The PDK used here is ASAP7 with modified .lib files: the timing, capacitance and power values were changed, while the .lef, .gds and wire RC files are unchanged. All results below are for the modified .lib, and differ from what the original PDK gives.

--- config.mk ---
export PLATFORM = asap7
export DESIGN_NAME = dmem_resp_flat
export DESIGN_NICKNAME = d
export VERILOG_FILES = /design/src/rtl/dmem_pkg.sv /design/src/rtl/dmem_resp_if.sv /design/src/rtl/dmem_load_fmt.sv /design/src/rtl/dmem_resp.sv /design/src/flat_wrapper.sv
export SDC_FILE = /design/constraint.sdc
export NUM_CORES = 1
export LEC_CHECK = 0
export BC_NLDM_LIB_FILES = /design/modified/asap7sc7p5t_AO_RVT_FF_nldm_211120.lib /design/modified/asap7sc7p5t_INVBUF_RVT_FF_nldm_220122.lib /design/modified/asap7sc7p5t_OA_RVT_FF_nldm_211120.lib /design/modified/asap7sc7p5t_SIMPLE_RVT_FF_nldm_211120.lib /design/modified/asap7sc7p5t_SEQ_RVT_FF_nldm_220123.lib
export BUFFER_PORTS_ARGS = -buffer_cell BUFx4_ASAP7_75t_R
export CORE_MARGIN = 0.5
export CORE_UTILIZATION = 39
export CORNER = BC
export CTS_BUF_LIST = BUFx4_ASAP7_75t_R BUFx8_ASAP7_75t_R
export CTS_CLUSTER_SIZE = 20
export DETAILED_ROUTE_END_ITERATION = 8
export GPL_ROUTABILITY_DRIVEN = 0
export PLACE_DENSITY = 0.67
export SETUP_SLACK_MARGIN = 30.0
export SYNTH_ARGS = -nofsm -noshare
export SYNTH_HDL_FRONTEND = slang
export SYNTH_SLANG_ARGS = --single-unit
--- constraint.sdc ---
# times in ps, capacitances in fF
create_clock -name clk -period 390 [get_ports clk]
set_clock_uncertainty 5 [all_clocks]
set_input_delay 78 -clock clk [delete_from_list [all_inputs] [get_ports clk]]
set_output_delay 78 -clock clk [all_outputs]
set_load 2 [all_outputs]
--- src/rtl/dmem_pkg.sv ---
// Shared types and decode helpers for the data-memory responder.
// Memop encodings, access-size decode and FSM state encoding.
package dmem_pkg;

  localparam logic [2:0] MEMOP_LB  = 3'b000;
  localparam logic [2:0] MEMOP_LH  = 3'b001;
  localparam logic [2:0] MEMOP_LW  = 3'b010;
  localparam logic [2:0] MEMOP_LBU = 3'b100;
  localparam logic [2:0] MEMOP_LHU = 3'b101;

  typedef enum logic [1:0] {IDLE, RD0, RD1, WR1} state_t;

  // Access size in bytes from memop[1:0]; 2'b11 behaves as a word.
  function automatic logic [2:0] size_bytes(input logic [1:0] sz);
    case (sz)
      2'b00:   return 3'd1;
      2'b01:   return 3'd2;
      default: return 3'd4;
    endcase
  endfunction

  function automatic logic [3:0] lane_mask(input logic [1:0] sz);
    case (sz)
      2'b00:   return 4'b0001;
      2'b01:   return 4'b0011;
      default: return 4'b1111;
    endcase
  endfunction

  // True when the access runs past the end of its word.
  function automatic logic is_split(input logic [1:0] o, input logic [1:0] sz);
    return ({2'b00, o} + {1'b0, size_bytes(sz)}) > 4'd4;
  endfunction

endpackage

--- src/rtl/dmem_resp_if.sv ---
// Core-side load/store port: valid/ready request, pulsed response.
interface dmem_resp_if;
  logic        req_valid;
  logic        req_ready;
  logic [31:0] addr;
  logic [31:0] wdata;
  logic [2:0]  memop;
  logic        memwr;
  logic        resp_valid;
  logic [31:0] rdata;
  logic        resp_err;

  modport master (output req_valid, addr, wdata, memop, memwr,
                  input  req_ready, resp_valid, rdata, resp_err);
  modport slave  (input  req_valid, addr, wdata, memop, memwr,
                  output req_ready, resp_valid, rdata, resp_err);
endinterface

--- src/rtl/dmem_load_fmt.sv ---
// Load formatter: picks the addressed bytes out of a {hi, lo} word pair
// and sign/zero extends them according to memop.
module dmem_load_fmt
  import dmem_pkg::*;
(
  input  logic [31:0] lo,
  input  logic [31:0] hi,
  input  logic [1:0]  o,
  input  logic [2:0]  memop,
  output logic [31:0] data
);

  logic [31:0] w;

  assign w = 32'({hi, lo} >> {o, 3'b000});

  always_comb begin
    data = w;
    case (memop)
      MEMOP_LB:  data = {{24{w[7]}}, w[7:0]};
      MEMOP_LH:  data = {{16{w[15]}}, w[15:0]};
      MEMOP_LBU: data = {24'h0, w[7:0]};
      MEMOP_LHU: data = {16'h0, w[15:0]};
      default:   data = w;
    endcase
  end

endmodule

--- src/rtl/dmem_resp.sv ---
// Data-memory responder between the core load/store port and a 1-cycle BRAM.
// DMEM_SPLIT_EN: split accesses crossing a word; otherwise reject them with resp_err.
module dmem_resp
  import dmem_pkg::*;
#(
  parameter int ADDR_W = 15
) (
  input  logic              clk,
  input  logic              rst,
  dmem_resp_if.slave        bus,
  output logic [ADDR_W-1:0] ram_addr,
  output logic [3:0]        ram_we,
  output logic [31:0]       ram_wdata,
  input  logic [31:0]       ram_rdata
);

  state_t             state, state_d;
  logic [ADDR_W-1:0]  word_q, word_nx;
  logic [1:0]         o_q;
  logic [2:0]         memop_q;
  logic [31:0]        rdata_q, fmt_lo, fmt_data;
  logic               resp_valid_q, resp_err_q;
  logic               resp_valid_d, resp_err_d, load_done;
  logic               accept, split_in;
  logic [3:0]         we_raw;
`ifdef DMEM_SPLIT_EN
  logic [31:0]        wdata_q, word0_q;
`endif

  assign accept   = bus.req_valid && (state == IDLE);
  assign split_in = is_split(bus.addr[1:0], bus.memop[1:0]);
  assign word_nx  = word_q + ADDR_W'(1);

  assign bus.req_ready  = (state == IDLE);
  assign bus.resp_valid = resp_valid_q;
  assign bus.rdata      = rdata_q;
  assign bus.resp_err   = resp_err_q;

  // Write enables are forced off whenever reset is held.
  assign ram_we = rst ? 4'b0000 : we_raw;

  always_comb begin
    state_d      = state;
    resp_valid_d = 1'b0;
    resp_err_d   = 1'b0;
    load_done    = 1'b0;
    ram_addr     = word_q;
    we_raw       = 4'b0000;
    ram_wdata    = bus.wdata << {bus.addr[1:0], 3'b000};
    case (state)
      IDLE: begin
        ram_addr = bus.addr[ADDR_W+1:2];
        if (accept) begin
`ifdef DMEM_SPLIT_EN
          if (bus.memwr) begin
            we_raw = 4'({4'b0000, lane_mask(bus.memop[1:0])} << bus.addr[1:0]);
            if (split_in) state_d = WR1;
            else          resp_valid_d = 1'b1;
          end else begin
            state_d = RD0;
          end
`else
          if (split_in) begin
            resp_valid_d = 1'b1;
            resp_err_d   = 1'b1;
          end else if (bus.memwr) begin
            we_raw       = 4'({4'b0000, lane_mask(bus.memop[1:0])} << bus.addr[1:0]);
            resp_valid_d = 1'b1;
          end else begin
            state_d = RD0;
          end
`endif
        end
      end
      RD0: begin
`ifdef DMEM_SPLIT_EN
        if (is_split(o_q, memop_q[1:0])) begin
          ram_addr = word_nx;
          state_d  = RD1;
        end else begin
          load_done    = 1'b1;
          resp_valid_d = 1'b1;
          state_d      = IDLE;
        end
`else
        load_done    = 1'b1;
        resp_valid_d = 1'b1;
        state_d      = IDLE;
`endif
      end
`ifdef DMEM_SPLIT_EN
      RD1: begin
        ram_addr     = word_nx;
        load_done    = 1'b1;
        resp_valid_d = 1'b1;
        state_d      = IDLE;
      end
      WR1: begin
        // Upper lanes of the shifted mask/data spill into the next word.
        ram_addr     = word_nx;
        we_raw       = 4'(({4'b0000, lane_mask(memop_q[1:0])} << o_q) >> 4);
        ram_wdata    = wdata_q >> {3'd4 - {1'b0, o_q}, 3'b000};
        resp_valid_d = 1'b1;
        state_d      = IDLE;
      end
`endif
      default: state_d = IDLE;
    endcase
  end

`ifdef DMEM_SPLIT_EN
  assign fmt_lo = (state == RD1) ? word0_q : ram_rdata;
`else
  assign fmt_lo = ram_rdata;
`endif

  dmem_load_fmt u_fmt (
    .lo    (fmt_lo),
    .hi    (ram_rdata),
    .o     (o_q),
    .memop (memop_q),
    .data  (fmt_data)
  );

  always_ff @(posedge clk) begin
    if (rst) begin
      state        <= IDLE;
      resp_valid_q <= 1'b0;
      resp_err_q   <= 1'b0;
      rdata_q      <= '0;
    end else begin
      state        <= state_d;
      resp_valid_q <= resp_valid_d;
      resp_err_q   <= resp_err_d;
      if (load_done) rdata_q <= fmt_data;
    end
  end

  always_ff @(posedge clk) begin
    if (accept) begin
      word_q  <= bus.addr[ADDR_W+1:2];
      o_q     <= bus.addr[1:0];
      memop_q <= bus.memop;
`ifdef DMEM_SPLIT_EN
      wdata_q <= bus.wdata;
`endif
    end
`ifdef DMEM_SPLIT_EN
    if (state == RD0) word0_q <= ram_rdata;
`endif
  end

endmodule

--- src/flat_wrapper.sv ---
// flat-port wrapper written by rule: the top's interface ports become plain ports
module dmem_resp_flat import dmem_pkg::*;
#(
  parameter int ADDR_W = 15
)
  (clk, rst, ram_addr, ram_we, ram_wdata, ram_rdata, bus_req_valid, bus_addr, bus_wdata, bus_memop, bus_memwr, bus_req_ready, bus_resp_valid, bus_rdata, bus_resp_err);
  dmem_resp_if bus_i ();
  input  logic clk;
  input  logic rst;
  output logic [ADDR_W-1:0] ram_addr;
  output logic [3:0] ram_we;
  output logic [31:0] ram_wdata;
  input  logic [31:0] ram_rdata;
  input wire logic [$bits(bus_i.req_valid)-1:0] bus_req_valid;
  input wire logic [$bits(bus_i.addr)-1:0] bus_addr;
  input wire logic [$bits(bus_i.wdata)-1:0] bus_wdata;
  input wire logic [$bits(bus_i.memop)-1:0] bus_memop;
  input wire logic [$bits(bus_i.memwr)-1:0] bus_memwr;
  output wire logic [$bits(bus_i.req_ready)-1:0] bus_req_ready;
  output wire logic [$bits(bus_i.resp_valid)-1:0] bus_resp_valid;
  output wire logic [$bits(bus_i.rdata)-1:0] bus_rdata;
  output wire logic [$bits(bus_i.resp_err)-1:0] bus_resp_err;
  assign bus_i.req_valid = bus_req_valid;
  assign bus_i.addr = bus_addr;
  assign bus_i.wdata = bus_wdata;
  assign bus_i.memop = bus_memop;
  assign bus_i.memwr = bus_memwr;
  assign bus_req_ready = bus_i.req_ready;
  assign bus_resp_valid = bus_i.resp_valid;
  assign bus_rdata = bus_i.rdata;
  assign bus_resp_err = bus_i.resp_err;
  dmem_resp #(.ADDR_W(ADDR_W)) u_core (.clk(clk), .rst(rst), .bus(bus_i), .ram_addr(ram_addr), .ram_we(ram_we), .ram_wdata(ram_wdata), .ram_rdata(ram_rdata));
endmodule
--- asap7_excerpts/config.mk ---
# From asap7/config.mk (excerpt)
# A value set with ?= is a default, which the design's own settings replace.
export DONT_USE_CELLS          = *x1p*_ASAP7* *xp*_ASAP7*
export DONT_USE_CELLS          += SDF* ICG*
export IO_PLACER_H             ?= M4
export IO_PLACER_V             ?= M5
export MIN_ROUTING_LAYER       ?= M2
export MIN_CLK_ROUTING_LAYER   ?= M4
export MAX_ROUTING_LAYER       ?= M7
--- asap7_excerpts/tech.lef ---
# From asap7/lef/asap7_tech_1x_201209.lef (excerpt)
LAYER M1
  TYPE ROUTING ;
  DIRECTION VERTICAL ;
  PITCH 0.036 ;
  WIDTH 0.018 ;
END M1
LAYER M2
  TYPE ROUTING ;
  DIRECTION HORIZONTAL ;
  WIDTH 0.018 ;
  PITCH 0.045 0.036 ;
END M2
LAYER M3
  TYPE ROUTING ;
  DIRECTION VERTICAL ;
  PITCH 0.036 ;
  WIDTH 0.018 ;
END M3
LAYER M4
  TYPE ROUTING ;
  DIRECTION HORIZONTAL ;
  PITCH 0.048 ;
  WIDTH 0.024 ;
END M4
LAYER M5
  TYPE ROUTING ;
  DIRECTION VERTICAL ;
  PITCH 0.048 ;
  WIDTH 0.024 ;
END M5
LAYER M6
  TYPE ROUTING ;
  DIRECTION HORIZONTAL ;
  PITCH 0.064 ;
  WIDTH 0.032 ;
END M6
LAYER M7
  TYPE ROUTING ;
  DIRECTION VERTICAL ;
  PITCH 0.064 ;
  WIDTH 0.032 ;
  TYPE ROUTING ;
  DIRECTION VERTICAL ;
END M7
# From asap7/lef/asap7sc7p5t_28_R_1x_220121a.lef (excerpt)
SITE asap7sc7p5t
  CLASS CORE ;
  SIZE 0.054 BY 0.270 ;
END asap7sc7p5t
--- asap7_excerpts/setRC.tcl ---
# From asap7/setRC.tcl (excerpt)
# kohm/um and fF/um, for estimates until the routed wires are extracted.
set_layer_rc -layer M2 -resistance 4.62311E-02 -capacitance 1.84542E-01
set_layer_rc -layer M3 -resistance 3.63251E-02 -capacitance 1.53955E-01
set_layer_rc -layer M4 -resistance 2.03083E-02 -capacitance 1.89434E-01
set_layer_rc -layer M5 -resistance 1.93005E-02 -capacitance 1.71593E-01
set_layer_rc -layer M6 -resistance 1.18619E-02 -capacitance 1.76146E-01
set_layer_rc -layer M7 -resistance 1.25311E-02 -capacitance 1.47030E-01
set_wire_rc -signal -resistance 3.23151E-02 -capacitance 1.73323E-01
set_wire_rc -clock -resistance 5.13971E-02 -capacitance 1.44549E-01
--- asap7_excerpts/modified/cells.lib ---
/* modified .lib (not the original values) */
/* Excerpt of the modified library that the flow read. Cells: for some kinds of gate, the type with
   the most total area after synthesis (run 1). Some cells of the worst setup path after synthesis
   (run 1) are included. Delay tables are given for some arcs of that path, cut to the rows and
   columns near its slews and loads. Where several tables fit an arc's edges, the slowest sets its
   delay; tables that set no delay on this path are left out. The other tables are samples, cut to
   their first index points. Units and nominal conditions, the same in each file, are given once.
   Everything else is left out. */
/* /design/modified/asap7sc7p5t_AO_RVT_FF_nldm_211120.lib (modified) */
library (asap7sc7p5t_AO_RVT_FF_nldm_211120) {
  delay_model : table_lookup;
  capacitive_load_unit (1,ff);
  leakage_power_unit : "1pW";
  time_unit : "1ps";
  voltage_unit : "1V";
  input_threshold_pct_fall : 50;
  input_threshold_pct_rise : 50;
  nom_voltage : 0.77;
  output_threshold_pct_fall : 50;
  output_threshold_pct_rise : 50;
  slew_lower_threshold_pct_fall : 10;
  slew_lower_threshold_pct_rise : 10;
  slew_upper_threshold_pct_fall : 90;
  slew_upper_threshold_pct_rise : 90;
  lu_table_template (delay_template_7x7_x1) {
    variable_1 : input_net_transition;
    variable_2 : total_output_net_capacitance;
  }
  power_lut_template (power_template_7x7_x1) {
    variable_1 : input_transition_time;
    variable_2 : total_output_net_capacitance;
  }
  cell (AO21x1_ASAP7_75t_R) {
    area : 0.08748;
    leakage_power () {
      value : 63.1516;
    }
    pin (Y) {
      direction : output;
      function : "(A1 * A2) + (B)";
      timing () {
        related_pin : "A1";
        timing_sense : positive_unate;
        timing_type : combinational;
        cell_rise (delay_template_7x7_x1) {
          index_1 ("5, 10, 20");
          index_2 ("0.72, 1.44, 2.88");
          values ( \
            "13.1669, 15.5959, 19.9466", \
            "14.1044, 16.5374, 20.8823", \
            "15.6567, 18.1341, 22.5253" \
          );
        }
      }
      internal_power () {
        related_pin : "B";
        when : "(!A1 * !A2)";
        rise_power (power_template_7x7_x1) {
          index_1 ("5, 10");
          index_2 ("0.72, 1.44");
          values ( \
            "0.102142, 0.106947", \
            "0.0972372, 0.101191" \
          );
        }
      }
    }
    pin (A1) {
      direction : input;
      capacitance : 0.651008;
    }
    pin (A2) {
      direction : input;
      capacitance : 0.665882;
    }
    pin (B) {
      direction : input;
      capacitance : 0.666186;
    }
  }
}
/* /design/modified/asap7sc7p5t_INVBUF_RVT_FF_nldm_220122.lib (modified) */
library (asap7sc7p5t_INVBUF_RVT_FF_nldm_211120) {
  lu_table_template (delay_template_7x7_x1) {
    variable_1 : input_net_transition;
    variable_2 : total_output_net_capacitance;
  }
  cell (BUFx2_ASAP7_75t_R) {
    area : 0.0729;
    leakage_power () {
      value : 106.984;
    }
    pin (Y) {
      direction : output;
      function : "A";
      timing () {
        related_pin : "A";
        timing_sense : positive_unate;
        timing_type : combinational;
        cell_fall (delay_template_7x7_x1) {
          index_1 ("5, 10, 20, 40");
          index_2 ("2.88, 5.76, 11.52");
          values ( \
            "25.7491, 32.0446, 43.4989", \
            "28.4544, 34.7016, 46.1525", \
            "33.626, 39.8777, 51.2589", \
            "41.6844, 48.1493, 59.68" \
          );
        }
      }
    }
    pin (A) {
      direction : input;
      capacitance : 0.542419;
    }
  }
  cell (INVx1_ASAP7_75t_R) {
    area : 0.04374;
    leakage_power () {
      value : 38.4871;
    }
    pin (Y) {
      direction : output;
      function : "!A";
      timing () {
        related_pin : "A";
        timing_sense : negative_unate;
        timing_type : combinational;
        cell_rise (delay_template_7x7_x1) {
          index_1 ("5, 10, 20");
          index_2 ("0.72, 1.44, 2.88");
          values ( \
            "5.25102, 7.24765, 11.1574", \
            "6.74533, 8.94786, 12.84", \
            "8.86007, 11.7857, 16.3958" \
          );
        }
      }
    }
    pin (A) {
      direction : input;
      capacitance : 0.560647;
    }
  }
}
/* /design/modified/asap7sc7p5t_OA_RVT_FF_nldm_211120.lib (modified) */
library (asap7sc7p5t_OA_RVT_FF_nldm_211120) {
  lu_table_template (delay_template_7x7_x1) {
    variable_1 : input_net_transition;
    variable_2 : total_output_net_capacitance;
  }
  power_lut_template (power_template_7x7_x1) {
    variable_1 : input_transition_time;
    variable_2 : total_output_net_capacitance;
  }
  cell (OA211x2_ASAP7_75t_R) {
    area : 0.11664;
    leakage_power () {
      value : 162.608;
    }
    pin (Y) {
      direction : output;
      function : "(A1 * B * C) + (A2 * B * C)";
      timing () {
        related_pin : "B";
        timing_sense : positive_unate;
        timing_type : combinational;
        when : "(A1 * A2 * C)";
        cell_fall (delay_template_7x7_x1) {
          index_1 ("10, 20, 40");
          index_2 ("1.44, 2.88");
          values ( \
            "42.6326, 47.1473", \
            "47.5431, 52.0642", \
            "58.4704, 62.9408" \
          );
        }
      }
      internal_power () {
        related_pin : "C";
        when : "(!A1 * A2 * B)";
        rise_power (power_template_7x7_x1) {
          index_1 ("5, 10, 20");
          index_2 ("1.44, 2.88, 5.76");
          values ( \
            "0.241871, 0.248194, 0.257926", \
            "0.239628, 0.245737, 0.255553", \
            "0.236844, 0.242005, 0.245015" \
          );
        }
      }
    }
    pin (A1) {
      direction : input;
      capacitance : 0.535754;
    }
    pin (A2) {
      direction : input;
      capacitance : 0.564715;
    }
    pin (B) {
      direction : input;
      capacitance : 0.432647;
    }
    pin (C) {
      direction : input;
      capacitance : 0.442788;
    }
  }
}
/* /design/modified/asap7sc7p5t_SIMPLE_RVT_FF_nldm_211120.lib (modified) */
library (asap7sc7p5t_SIMPLE_RVT_FF_nldm_250407) {
  lu_table_template (delay_template_7x7) {
    variable_1 : input_net_transition;
    variable_2 : total_output_net_capacitance;
  }
  cell (AND2x2_ASAP7_75t_R) {
    area : 0.08748;
    cell_leakage_power : 89.5617;
    leakage_power () {
      value : 89.5617;
    }
    pin (Y) {
      direction : output;
      function : "(A * B)";
      timing () {
        related_pin : "A";
        timing_sense : positive_unate;
        timing_type : combinational;
        cell_fall (delay_template_7x7) {
          index_1 ("10, 20, 40");
          index_2 ("1.44, 2.88");
          values ( \
            "23.5804, 26.8069", \
            "28.3365, 31.5645", \
            "35.8667, 39.2372" \
          );
        }
      }
    }
    pin (A) {
      direction : input;
      capacitance : 0.452422;
    }
    pin (B) {
      direction : input;
      capacitance : 0.461609;
    }
  }
  cell (AND4x1_ASAP7_75t_R) {
    area : 0.10206;
    pin (Y) {
      direction : output;
      function : "(A * B * C * D)";
      timing () {
        related_pin : "C";
        timing_sense : positive_unate;
        timing_type : combinational;
        cell_fall (delay_template_7x7) {
          index_1 ("20, 40, 80");
          index_2 ("0.72, 1.44, 2.88");
          values ( \
            "23.0648, 25.903, 30.9928", \
            "28.8198, 31.7626, 36.9506", \
            "36.5876, 39.7403, 45.0451" \
          );
        }
      }
    }
    pin (A) {
      direction : input;
      capacitance : 0.526072;
    }
    pin (B) {
      direction : input;
      capacitance : 0.491087;
    }
    pin (C) {
      direction : input;
      capacitance : 0.489689;
    }
    pin (D) {
      direction : input;
      capacitance : 0.504045;
    }
  }
  cell (NAND2x1_ASAP7_75t_R) {
    area : 0.08748;
    cell_leakage_power : 86.8971;
    leakage_power () {
      value : 86.8971;
    }
    pin (Y) {
      direction : output;
      function : "(!A) + (!B)";
      timing () {
        related_pin : "A";
        timing_sense : negative_unate;
        timing_type : combinational;
        cell_rise (delay_template_7x7) {
          index_1 ("5, 10");
          index_2 ("0.72, 1.44, 2.88");
          values ( \
            "9.07328, 11.4159, 15.9697", \
            "10.991, 13.3476, 17.9324" \
          );
        }
      }
    }
    pin (A) {
      direction : input;
      capacitance : 1.07898;
    }
    pin (B) {
      direction : input;
      capacitance : 1.08055;
    }
  }
  cell (NOR2x1_ASAP7_75t_R) {
    area : 0.08748;
    cell_leakage_power : 38.992;
    leakage_power () {
      value : 38.992;
    }
    pin (Y) {
      direction : output;
      function : "(!A * !B)";
      timing () {
        related_pin : "A";
        timing_sense : negative_unate;
        timing_type : combinational;
        cell_rise (delay_template_7x7) {
          index_1 ("5, 10");
          index_2 ("0.72, 1.44");
          values ( \
            "9.06105, 11.5838", \
            "10.6886, 13.2919" \
          );
        }
      }
    }
    pin (A) {
      direction : input;
      capacitance : 1.13302;
    }
    pin (B) {
      direction : input;
      capacitance : 1.14836;
    }
  }
  cell (OR3x1_ASAP7_75t_R) {
    area : 0.08748;
    cell_leakage_power : 55.3331;
    leakage_power () {
      value : 55.3331;
    }
    pin (Y) {
      direction : output;
      function : "(A) + (B) + (C)";
      timing () {
        related_pin : "A";
        timing_sense : positive_unate;
        timing_type : combinational;
        cell_rise (delay_template_7x7) {
          index_1 ("5, 10, 20");
          index_2 ("0.72, 1.44");
          values ( \
            "13.8799, 16.7719", \
            "15.8352, 18.7308", \
            "18.5059, 21.4433" \
          );
        }
      }
    }
    pin (A) {
      direction : input;
      capacitance : 0.634084;
    }
    pin (B) {
      direction : input;
      capacitance : 0.594791;
    }
    pin (C) {
      direction : input;
      capacitance : 0.62688;
    }
  }
}
/* /design/modified/asap7sc7p5t_SEQ_RVT_FF_nldm_220123.lib (modified) */
library (asap7sc7p5t_SEQ_RVT_FF_nldm_220123) {
  lu_table_template (delay_template_7x7) {
    variable_1 : input_net_transition;
    variable_2 : total_output_net_capacitance;
  }
  power_lut_template (passive_power_template_7x1) {
    variable_1 : input_transition_time;
  }
  cell (DFFHQNx1_ASAP7_75t_R) {
    area : 0.2916;
    leakage_power () {
      value : 209.47;
    }
    pin (QN) {
      direction : output;
      function : "IQN";
      timing () {
        related_pin : "CLK";
        timing_sense : non_unate;
        timing_type : rising_edge;
        cell_fall (delay_template_7x7) {
          index_1 ("5, 10, 20");
          index_2 ("1.44, 2.88");
          values ( \
            "59.0519, 68.5831", \
            "61.5732, 71.1067", \
            "66.0546, 75.5781" \
          );
        }
      }
    }
    pin (CLK) {
      direction : input;
      capacitance : 0.391508;
      internal_power () {
        when : "(!D * !QN)";
        fall_power (passive_power_template_7x1) {
          index_1 ("5, 10, 20");
          values ( \
            "0.678842, 0.673363, 0.668486" \
          );
        }
      }
    }
    pin (D) {
      direction : input;
      capacitance : 0.466012;
    }
    ff (IQN,IQNN) {
      clocked_on : "CLK";
      next_state : "!D";
    }
  }
}
Results with the modified .lib:
The excerpt's cells in the synthesized netlist (run 1)
{ "synth_cell_usage": {"columns": ["lib_cell", "n", "total_area_um2"], "rows": [
  ["DFFHQNx1", 55, 16.038],
  ["OA211x2", 55, 6.415],
  ["AO21x1", 60, 5.249],
  ["NAND2x1", 53, 4.636],
  ["AND2x2", 44, 3.849],
  ["NOR2x1", 44, 3.849],
  ["INVx1", 66, 2.887],
  ["BUFx2", 39, 2.843],
  ["OR3x1", 9, 0.787],
  ["AND4x1", 2, 0.204],
  ["types not in the excerpt (19)", 110, 13.924],
  ["all cells", 537, 60.682]
]} }

Worst setup path after synthesis (run 1), arc by arc
Ideal clock, no wire load.
{ "synth_path_start": {"path_type": "reg-to-output", "launch_clock_arrival_ps": 0.0} }
{ "synth_path_arcs": {"columns": ["lib_cell", "arc", "edge_in_out", "in_slew_ps", "fanout", "output_load_fF", "cell_delay_ps"], "rows": [
  ["DFFHQNx1", "CLK -> QN", "rise -> fall", 0.0, 2, 2.54, 63.8],
  ["BUFx2", "A -> Y", "fall -> fall", 38.0, 9, 5.07, 45.8],
  ["AND2x2", "A -> Y", "fall -> fall", 27.2, 1, 0.54, 29.0],
  ["BUFx2", "A -> Y", "fall -> fall", 8.2, 9, 6.60, 35.4],
  ["AND4x1", "C -> Y", "fall -> fall", 31.8, 3, 1.56, 29.8],
  ["OA211x2", "B -> Y", "fall -> fall", 15.1, 1, 2.00, 46.9]
]} }
{ "synth_capture": {"arrival_ps": 250.7, "t_required_ps": 307.0, "path_slack_ps": 56.3} }

Results with the modified .lib:
==> flow_summary.toml, run 1 <==
[status]
status = "finished, final reports clean"

[logic_synthesis]
synth_cells = 537
yosysWarnings = 1
synth.distinct_cells = 29
syn_avg_cell_area_um2 = 0.113
synth_fp_nets = 640
syn-cell-area_um2 = 60.7
synth-seq-cells = 55
seq_area_frac_synth_pct = 26.4

[die]
die_y_um = 13.5
die_area_um2 = 182
start_util_pct = 39.3
io_pins = 189
rows = 46
core_area_um2 = 154
die_width_um = 13.5

[layout]
area_delta_synth_final_pct = 36.4
fin_util_pct = 53.7
layout-drive-gt1-share_pct = 49.6
final_nets = 797
final_cell_mix = "159 x BUFx4, 66 x INVx1, 60 x AO21x1"
diodes = 0
final_common_cell = "BUFx4"
fin_area_um2 = 82.8

[clock_tree]
cts_buffers = 5
cts_sinks = 55
clockBufferDepth = 2
clk_pin_slew_ps = 32
cts_root_buf = "BUFx4"
cts_hold_buf = 0
cts.htree.levels = 2
cts_tree = "done"
clk_latency_ps = 73

[routing]
ant_nets = 0
drt-total-wl_um = 1500
wl_m4_um = 142
m2_length_um = 558
vias_per_cell = 6.81
vias = 5363
drc = 0
drt-pass1-iter-count = 4
post_drt_wl_per_cell_um = 1.91
drt-initial-drc-count = 155
wl_m3_um = 742

[timing]
final_max_slew_viol_count = 0
maxSlewHeadroom_pct = 58.5
layout_min_cycle_time_ps = 376
setup_tns_ps = 0
finalHoldViolCount = 0
finalSetupViolations = 0
finalCritPeriodShare_pct = 96.4
tightest_slew_ps = 133
rsz0062_at_grt = "true"
max_freq_mhz = 2660

[critical_path]
cp.arrival_ps = 293
cpPeakStageDelay_ps = 92
cp-end-kind = "primary output"
reg2regPathDepth = 6
required_ps = 307
critPathLaunch = "u_core.state[0]"
crit_type = "reg2out"
cpLargestDelayFamily = "flip-flops"
path_cells = "BUFx6f > BUFx12f > NOR2x2 > AO21x1 > BUFx6f"
r2r-start = "u_core.o_q[1]"
setup.worst_path.start_class = "flop"
cpMostUsedCell = "BUFx6f"
crit_fanout = 8
cp.buffers_inverters = 3
cp_slowest_cell = "DFFHQNx3"
worstSetupPathDepth = 5

[placement]
dp_hpwl_um = 1140
portBuffers = 173
place_area_um2 = 79.3

[power]
vdd_ir_drop_max_v = 0.00166
power_per_cell_area_nw_per_um2 = 6460
power_w = 0.000535
p_leak_nw = 63.5

[global_route]
grt_use_total_pct = 10.1
grt_overflow = 0
grt_max_degree = 56
grt_pass1_vias = 5255
grt_pass1_wl_um = 2390

[worst_hold_path]
hold_class = "in2reg"
worstHoldStart = "bus_addr[10]"
worstHoldPathCells = 2

[flow_run]
cap_violations = 0
## metrics by stage
stage	hold slack, ps	setup WS [ps]	instances
after detailed placement	55.6	31.0	773
after global placement	56.5	32.2	773
after CTS	17.0	14.3	787
after floorplan	53.8	56.3	537
final	19.0	14.2	787
after global routing	15.2	5.86	787
## routing by layer
| metal | up-vias | global-route usage (%) | part of all wire (%) |
|---|---|---|---|
| M1 | 2139 | - | - |
| M2 | 2784 | 22.2 | 37 |
| M3 | 342 | 20.9 | 49 |
| M4 | 98 | 3.21 | 9.5 |
| M5 | 0 | 2.58 | 3.9 |
| M6 | 0 | 0 | 0 |
| M7 | - | 0 | 0 |
## where the power goes
part	internal [W]	switching (W)
clock network	0.0000204	0.0000571
registers	0.000213	0.0000146
logic	0.000107	0.000123
total	0.000341	0.000194
## worst paths after layout
check | endpoint | slack [ps]
setup / recovery | ram_addr[8] | 14
hold / removal | u_core.word_q[8] | 19
setup reg to reg | u_core.bus.rdata[26] | 51
hold reg to reg | u_core.bus.rdata[10] | 60
## worst register-to-register path, stage by stage (launching register included)
cell	delay, ps
DFFHQNx2	105
BUFx6f	61
AND2x2	68
AOI21x1	16
NAND2x1	9
OA211x2	46
OA31x2	30
## cells by family after synthesis
kind of cell	after synthesis	share of synthesized area [%]
flops	55	26.4
simple gates	168	24.8
compound gates	201	38.0
buf+inv	113	10.8
## timing repair
| action | CTS | global route |
|---|---|---|
| pin swaps | 2 | 5 |
| resized for setup | 22 | 40 |
| setup buffers | 4 | 0 |
| endpoints found under the setup margin | 17 | 27 |
| cloned | 2 | 0 |
## cell usage after synthesis (all sizes together)
cell,instances,area share (%)
OA31,4,1.4
NAND3,1,0.26
OA211,55,11
BUF,45,5.8
AOI221,8,2.7
OR2,5,0.72
AO21,60,8.6
AO22,9,1.9
AND4,2,0.34
AO221,8,1.9
AOI21,44,8.5
AND3,7,1.0
OR4,1,0.17
INV,68,5.0
DFFHQN,55,26
OA21,11,1.9
AND2,45,6.6
AOI22,1,0.24
AND5,1,0.48
OR3,9,1.3
NAND2,53,7.6
OAI21,1,0.19
NOR2,44,6.3
## flip-flops by register name (all words and copies together), names as in the netlist
| register | flops |
|---|---|
| u_core.bus.rdata | 32 |
| u_core.bus.resp_err | 1 |
| u_core.o_q | 2 |
| u_core.state | 1 |
| u_core.bus.resp_valid | 1 |
| u_core.memop_q | 3 |
| u_core.word_q | 15 |
## final cells by class
type / count / area (um^2)
Sequential cell: 55 / 16.1
Fill cell: 848 / 71.5
Tap cell: 92 / 2.68
Timing Repair Buffer: 195 / 21.2
Clock inverter: 3 / 0.175
Multi-Input combinational cell: 369 / 39.1
Inverter: 68 / 3.02
Clock buffer: 5 / 0.510
Note: power is estimated with default switching activity, not from simulation.
==> run 2: changes to the inputs <==
--- a/config.mk
+++ b/config.mk
@@ -15,7 +15,7 @@
 export DETAILED_ROUTE_END_ITERATION = 8
 export GPL_ROUTABILITY_DRIVEN = 0
 export PLACE_DENSITY = 0.67
-export SETUP_SLACK_MARGIN = 30.0
+export SETUP_SLACK_MARGIN = 2.0
 export SYNTH_ARGS = -nofsm -noshare
 export SYNTH_HDL_FRONTEND = slang
 export SYNTH_SLANG_ARGS = --single-unit
Results with the modified .lib:
==> run 2 against run 1 <==
Against the previous run: hold slack better by 0.54 ps; sequential power about the same; die area unchanged; final cell count down 0.38%; clock-buffer cell count unchanged; via count down 0.82%; final area down 3.0%; combinational power down 3%; utilization down 1.6 points; largest cell class unchanged; highest routed layer unchanged.
==> flow_summary.toml, run 2 (synthesis results as in run 1) <==
[critical_path]
r2r-start = "u_core.o_q[1]"
reg2regPathDepth = 6
crit_fanout = 31
cp.arrival_ps = 301
crit_path_end = "ram_addr[12]"
cp-end-kind = "primary output"
reg2reg_slack_ps = 47
setup.worst_path.start_class = "flop"
crit_type = "reg2out"
required_ps = 307
r2r-end = "u_core.bus.rdata[26]"
critPathLaunch = "u_core.state[0]"

[clock_tree]
cts_root_buf = "BUFx4"
cts_buffers = 5
cts_tree = "done"
cts_hold_buf = 0
cts_sinks = 55
clk_pin_slew_ps = 31
clockBufferDepth = 2
cts.htree.levels = 2
clk_latency_ps = 73

[power]
power.switching_w = 0.000190
combPwrFrac_pct = 42.5
power_per_cell_area_nw_per_um2 = 6560
p_leak_nw = 59.8
seqPwrFrac_pct = 42.7
vdd_ir_drop_max_v = 0.00164
p_sw_share_pct = 36.0
internal-power_w = 0.000338
p_clk_share_pct = 14.7

[timing]
finalHoldViolCount = 0
max_freq_mhz = 2610
rsz0062_at_grt = "true"
finalSetupViolations = 0
layout_min_cycle_time_ps = 384
holdWs_ps = 19.5
maxSlewHeadroom_pct = 58.8
final_max_slew_viol_count = 0
tightest_slew_ps = 132
finalCritPeriodShare_pct = 98.4

[global_route]
grt_pass1_wl_um = 2360
grt_pass1_vias = 5198
grt_use_total_pct = 9.95
grt_max_degree = 56
grt_overflow = 0

[die]
core_area_um2 = 154
rows = 46
die_area_um2 = 182
start_util_pct = 39.3
io_pins = 189
die_y_um = 13.5
die_width_um = 13.5

[layout]
final_cell_mix = "177 x BUFx4, 66 x INVx1, 60 x AO21x1"
fin_util_pct = 52.1
num-fill-cells = 861
final_nets = 794
diodes = 0
area_delta_synth_final_pct = 32.3
layout-drive-gt1-share_pct = 47.1
fin_area_um2 = 80.3
largest_reg_flops = 32
final_common_cell = "BUFx4"

[placement]
dp_hpwl_um = 1140
place_area_um2 = 79.3
portBuffers = 173

[flow_run]
cap_violations = 0

[routing]
drt-initial-drc-count = 164
drt-total-wl_um = 1480
drc = 0
drt-pass1-iter-count = 4
post_drt_wl_per_cell_um = 1.89
vias_per_cell = 6.78
ant_nets = 0
vias = 5319

[worst_hold_path]
hold_class = "in2reg"

[status]
status = "finished, final reports clean"
==> run 2: worst min-delay path by stage <==
stage,from,depth (start not counted),to,slack [ps]
after global routing,bus_addr[8],2,u_core.word_q[6],15
after detailed placement,u_core.bus.rdata[10],1,u_core.bus.rdata[10],56
final,bus_addr[10],2,u_core.word_q[8],20
after global placement,u_core.bus.rdata[9],1,u_core.bus.rdata[9],57
after floorplan,u_core.bus.rdata[15],1,u_core.bus.rdata[15],54
after CTS,bus_memop[2],2,u_core.memop_q[2],17
==> run 2: timing repair <==
item / 4_1_cts / 5_1_grt
setup buffers: 3 / 0
pin swaps: 1 / 3
resized for setup: 1 / 2
setup endpoints to repair: 17 / 7
==> run 2: cell type report <==
type | count | area (um^2) | area share, %
Inverter | 68 | 3.02 | 3.76
Clock inverter | 3 | 0.175 | 0.218
Timing Repair Buffer | 192 | 19.7 | 24.5
Tap cell | 92 | 2.68 | 3.34
Clock buffer | 5 | 0.510 | 0.635
Sequential cell | 55 | 16.1 | 20.0
Multi-Input combinational cell | 369 | 38.2 | 47.5
==> run 2: critical path: stages (launching register included) <==
cell      delay [ps]
DFFHQNx3          92
BUFx6f            49
NOR2x1            23
AO21x1            20
BUFx4             32
==> run 2: through the flow <==
step                      setup TNS [ps]  total power (W)  std cells  worst slack (ps)
after floorplan                        0         0.000395        537              56.3
after global placement                 0         0.000454        773              32.2
after detailed placement               0         0.000456        773              31.0
after CTS                              0         0.000530        784              2.03
after global routing               -2.85         0.000548        784             -2.85
final                                  0         0.000527        784              6.23
==> run 2: power by group through the flow <==
stage / clock network [W] / logic [W] / registers [W]
after CTS: 0.0000800 / 0.000225 / 0.000225
final: 0.0000777 / 0.000224 / 0.000225
after global placement: 0 / 0.000222 / 0.000233
after global routing: 0.0000861 / 0.000235 / 0.000226
after floorplan: 0 / 0.000165 / 0.000230
after detailed placement: 0 / 0.000223 / 0.000233
==> run 2: per-layer routing <==
| layer | vias to the layer above | routed length, um | global-route usage (%) |
|---|---|---|---|
| M7 | - | 0 | 0 |
| M6 | 0 | 0 | 0 |
| M5 | 0 | 58 | 2.58 |
| M4 | 103 | 144 | 3.32 |
| M3 | 325 | 721 | 20.5 |
| M2 | 2758 | 555 | 21.8 |
| M1 | 2133 | - | - |
==> run 3: changes to the inputs <==
--- a/config.mk
+++ b/config.mk
@@ -14,7 +14,7 @@
 export CTS_CLUSTER_SIZE = 20
 export DETAILED_ROUTE_END_ITERATION = 8
 export GPL_ROUTABILITY_DRIVEN = 0
-export PLACE_DENSITY = 0.67
+export PLACE_DENSITY = 0.69
 export SETUP_SLACK_MARGIN = 2.0
 export SYNTH_ARGS = -nofsm -noshare
 export SYNTH_HDL_FRONTEND = slang
==> constraint.sdc (replaced) <==
# times in ps, capacitances in fF
create_clock -name clk -period 310 [get_ports clk]
set_clock_uncertainty 5 [all_clocks]
set_input_delay 62 -clock clk [delete_from_list [all_inputs] [get_ports clk]]
set_output_delay 62 -clock clk [all_outputs]
set_load 2 [all_outputs]
Results with the modified .lib:
==> run 3 against run 2 <==
Against the previous run: the run now ends with negative setup slack unresolved; total power grew 30%; die area did not move; worst setup slack worse by 63 ps; clock power increased by 34%; register-to-register slack worse by 44 ps; sequential share of layout area down 0.83 points; sequential power increased by 27%; utilization rose by 2.2 points; routed wire length grew 3.9%; via count grew 3.0%; first-iteration DRC count decreased by 34%; combinational power up 33%; critical endpoint is now ram_we[2]; largest cell class unchanged.
==> flow_summary.toml, run 3 (synthesis results as in run 1) <==
[critical_path]
crit_fanout = 4
cp-end-kind = "primary output"
setup.worst_path.start_class = "flop"
crit_type = "reg2out"
cp.arrival_ps = 299
required_ps = 243

[global_route]
grt_use_m2_pct = 22.8
grt_use_m4_pct = 3.25
grt_overflow = 0
top_usage_layer = "M2"
grt_use_total_pct = 10.2
use_m3_pct = 21.0
grt_max_degree = 35
grt_pass1_vias = 5295
grt_pass1_wl_um = 2420

[layout]
final_common_cell = "BUFx4"
final_cell_mix = "173 x BUFx4, 64 x INVx1, 60 x AO21x1"
fin_util_pct = 54.3
final_nets = 817
largest_reg_flops = 32
area_delta_synth_final_pct = 38.1
fin_area_um2 = 83.8
layout-drive-gt1-share_pct = 49.2
diodes = 0

[placement]
dp_hpwl_um = 1180
portBuffers = 173
place_area_um2 = 80.5

[power]
combPwrFrac_pct = 43.3
vdd_ir_drop_max_v = 0.00208
power_w = 0.000685
p_leak_nw = 64.4
seqPwrFrac_pct = 41.6
p_sw_share_pct = 36.5
power_per_cell_area_nw_per_um2 = 8180
power.switching_w = 0.000250
p_clk_share_pct = 15.1
internal-power_w = 0.000435

[routing]
drc = 0
drt-initial-drc-count = 108
ant_nets = 0
vias = 5476
vias_per_cell = 6.79
drt-total-wl_um = 1540
post_drt_wl_per_cell_um = 1.91
drt-pass1-iter-count = 4

[timing]
holdWs_ps = 3.26
max_freq_mhz = 2730
rsz0062_at_grt = "true"
maxSlewHeadroom_pct = 58.4
tightest_slew_ps = 133
finalSetupViolations = 20
finalHoldViolCount = 0
layout_min_cycle_time_ps = 366
finalCritPeriodShare_pct = 118
worst_slack_ps = -56.4
final_max_slew_viol_count = 0

[die]
die_width_um = 13.5
io_pins = 189
die_area_um2 = 182
rows = 46
core_area_um2 = 154
die_y_um = 13.5
start_util_pct = 39.3

[clock_tree]
cts_sinks = 55
clk_latency_ps = 73
cts_tree = "done"
cts_buffers = 5
clockBufferDepth = 2
cts_root_buf = "BUFx4"
clk_pin_slew_ps = 33
cts.htree.levels = 2

[status]
violations = "negative setup slack"
status = "complete, but fails checks"

[worst_hold_path]
hold_class = "in2reg"

[flow_run]
cap_violations = 0
run 3: cell count changes in the layout (fill, tap and decap cells not counted), sizes merged:
| cell | previous run | this run |
|---|---|---|
| BUF | 197 | 219 |
| AND5 | 1 | 2 |
run 3: cell type report:
cell class                 instances  area (um^2)
clock buffer                       5        0.510
clock inverter                     3        0.219
sequential                        55         16.1
inverter                          68         3.05
fill                             845         70.5
timing repair buffer             214         22.7
multi-input combinational        370         38.5
tap                               92         2.68
run 3: metal layers:
metal  vias to the layer above  routed length, um
M7                           -                  0
M3                         353                749
M2                        2848                574
M4                          92                152
M6                           0                  0
M1                        2183                  -
M5                           0                 62
run 3: power groups by stage:
stage	Combinational [W]	Clock, W	Sequential [W]
after global placement	0.000281	0	0.000294
after CTS	0.000290	0.000106	0.000286
after detailed placement	0.000284	0	0.000295
after global routing	0.000310	0.000113	0.000286
after floorplan	0.000208	0	0.000289
final	0.000297	0.000104	0.000285
run 3: path summary, 6_finish.rpt:
path / startpoint / depth (start not counted) / end / slack (ps)
worst max-delay path: u_core.state[0] / 4 / ram_we[2] / -56
worst min-delay path: bus_addr[10] / 2 / u_core.word_q[8] / 3
worst max register to register: u_core.o_q[1] / 6 / u_core.bus.rdata[25] / 3
worst min register to register: u_core.bus.rdata[9] / 1 / u_core.bus.rdata[9] / 60
run 3: repair_timing:
| action | CTS | global route |
|---|---|---|
| endpoints found under the setup margin | 48 | 44 |
| cloned | 3 | 2 |
| setup buffers | 4 | 3 |
| pin swaps | 5 | 10 |
| endpoints found under the hold margin | 0 | 1 |
| resized for setup | 30 | 4 |
| hold buffers | 0 | 1 |
run 3: worst max-delay path, stage by stage (launching register included):
cell	delay, ps
DFFHQNx3	99
AND2x4	32
AND4x1	24
OA211x2	46
BUFx6f	25
run 3: per-stage QoR:
stage	worst slack [ps]	setup TNS (ps)	std cells
global route	-65.5	-1183	807
detailed placement	-9.26	-92.8	786
finish	-56.4	-1025	807
CTS	-58.2	-1016	801
global placement	-7.98	-44.6	786
floorplan	6.05	0	537
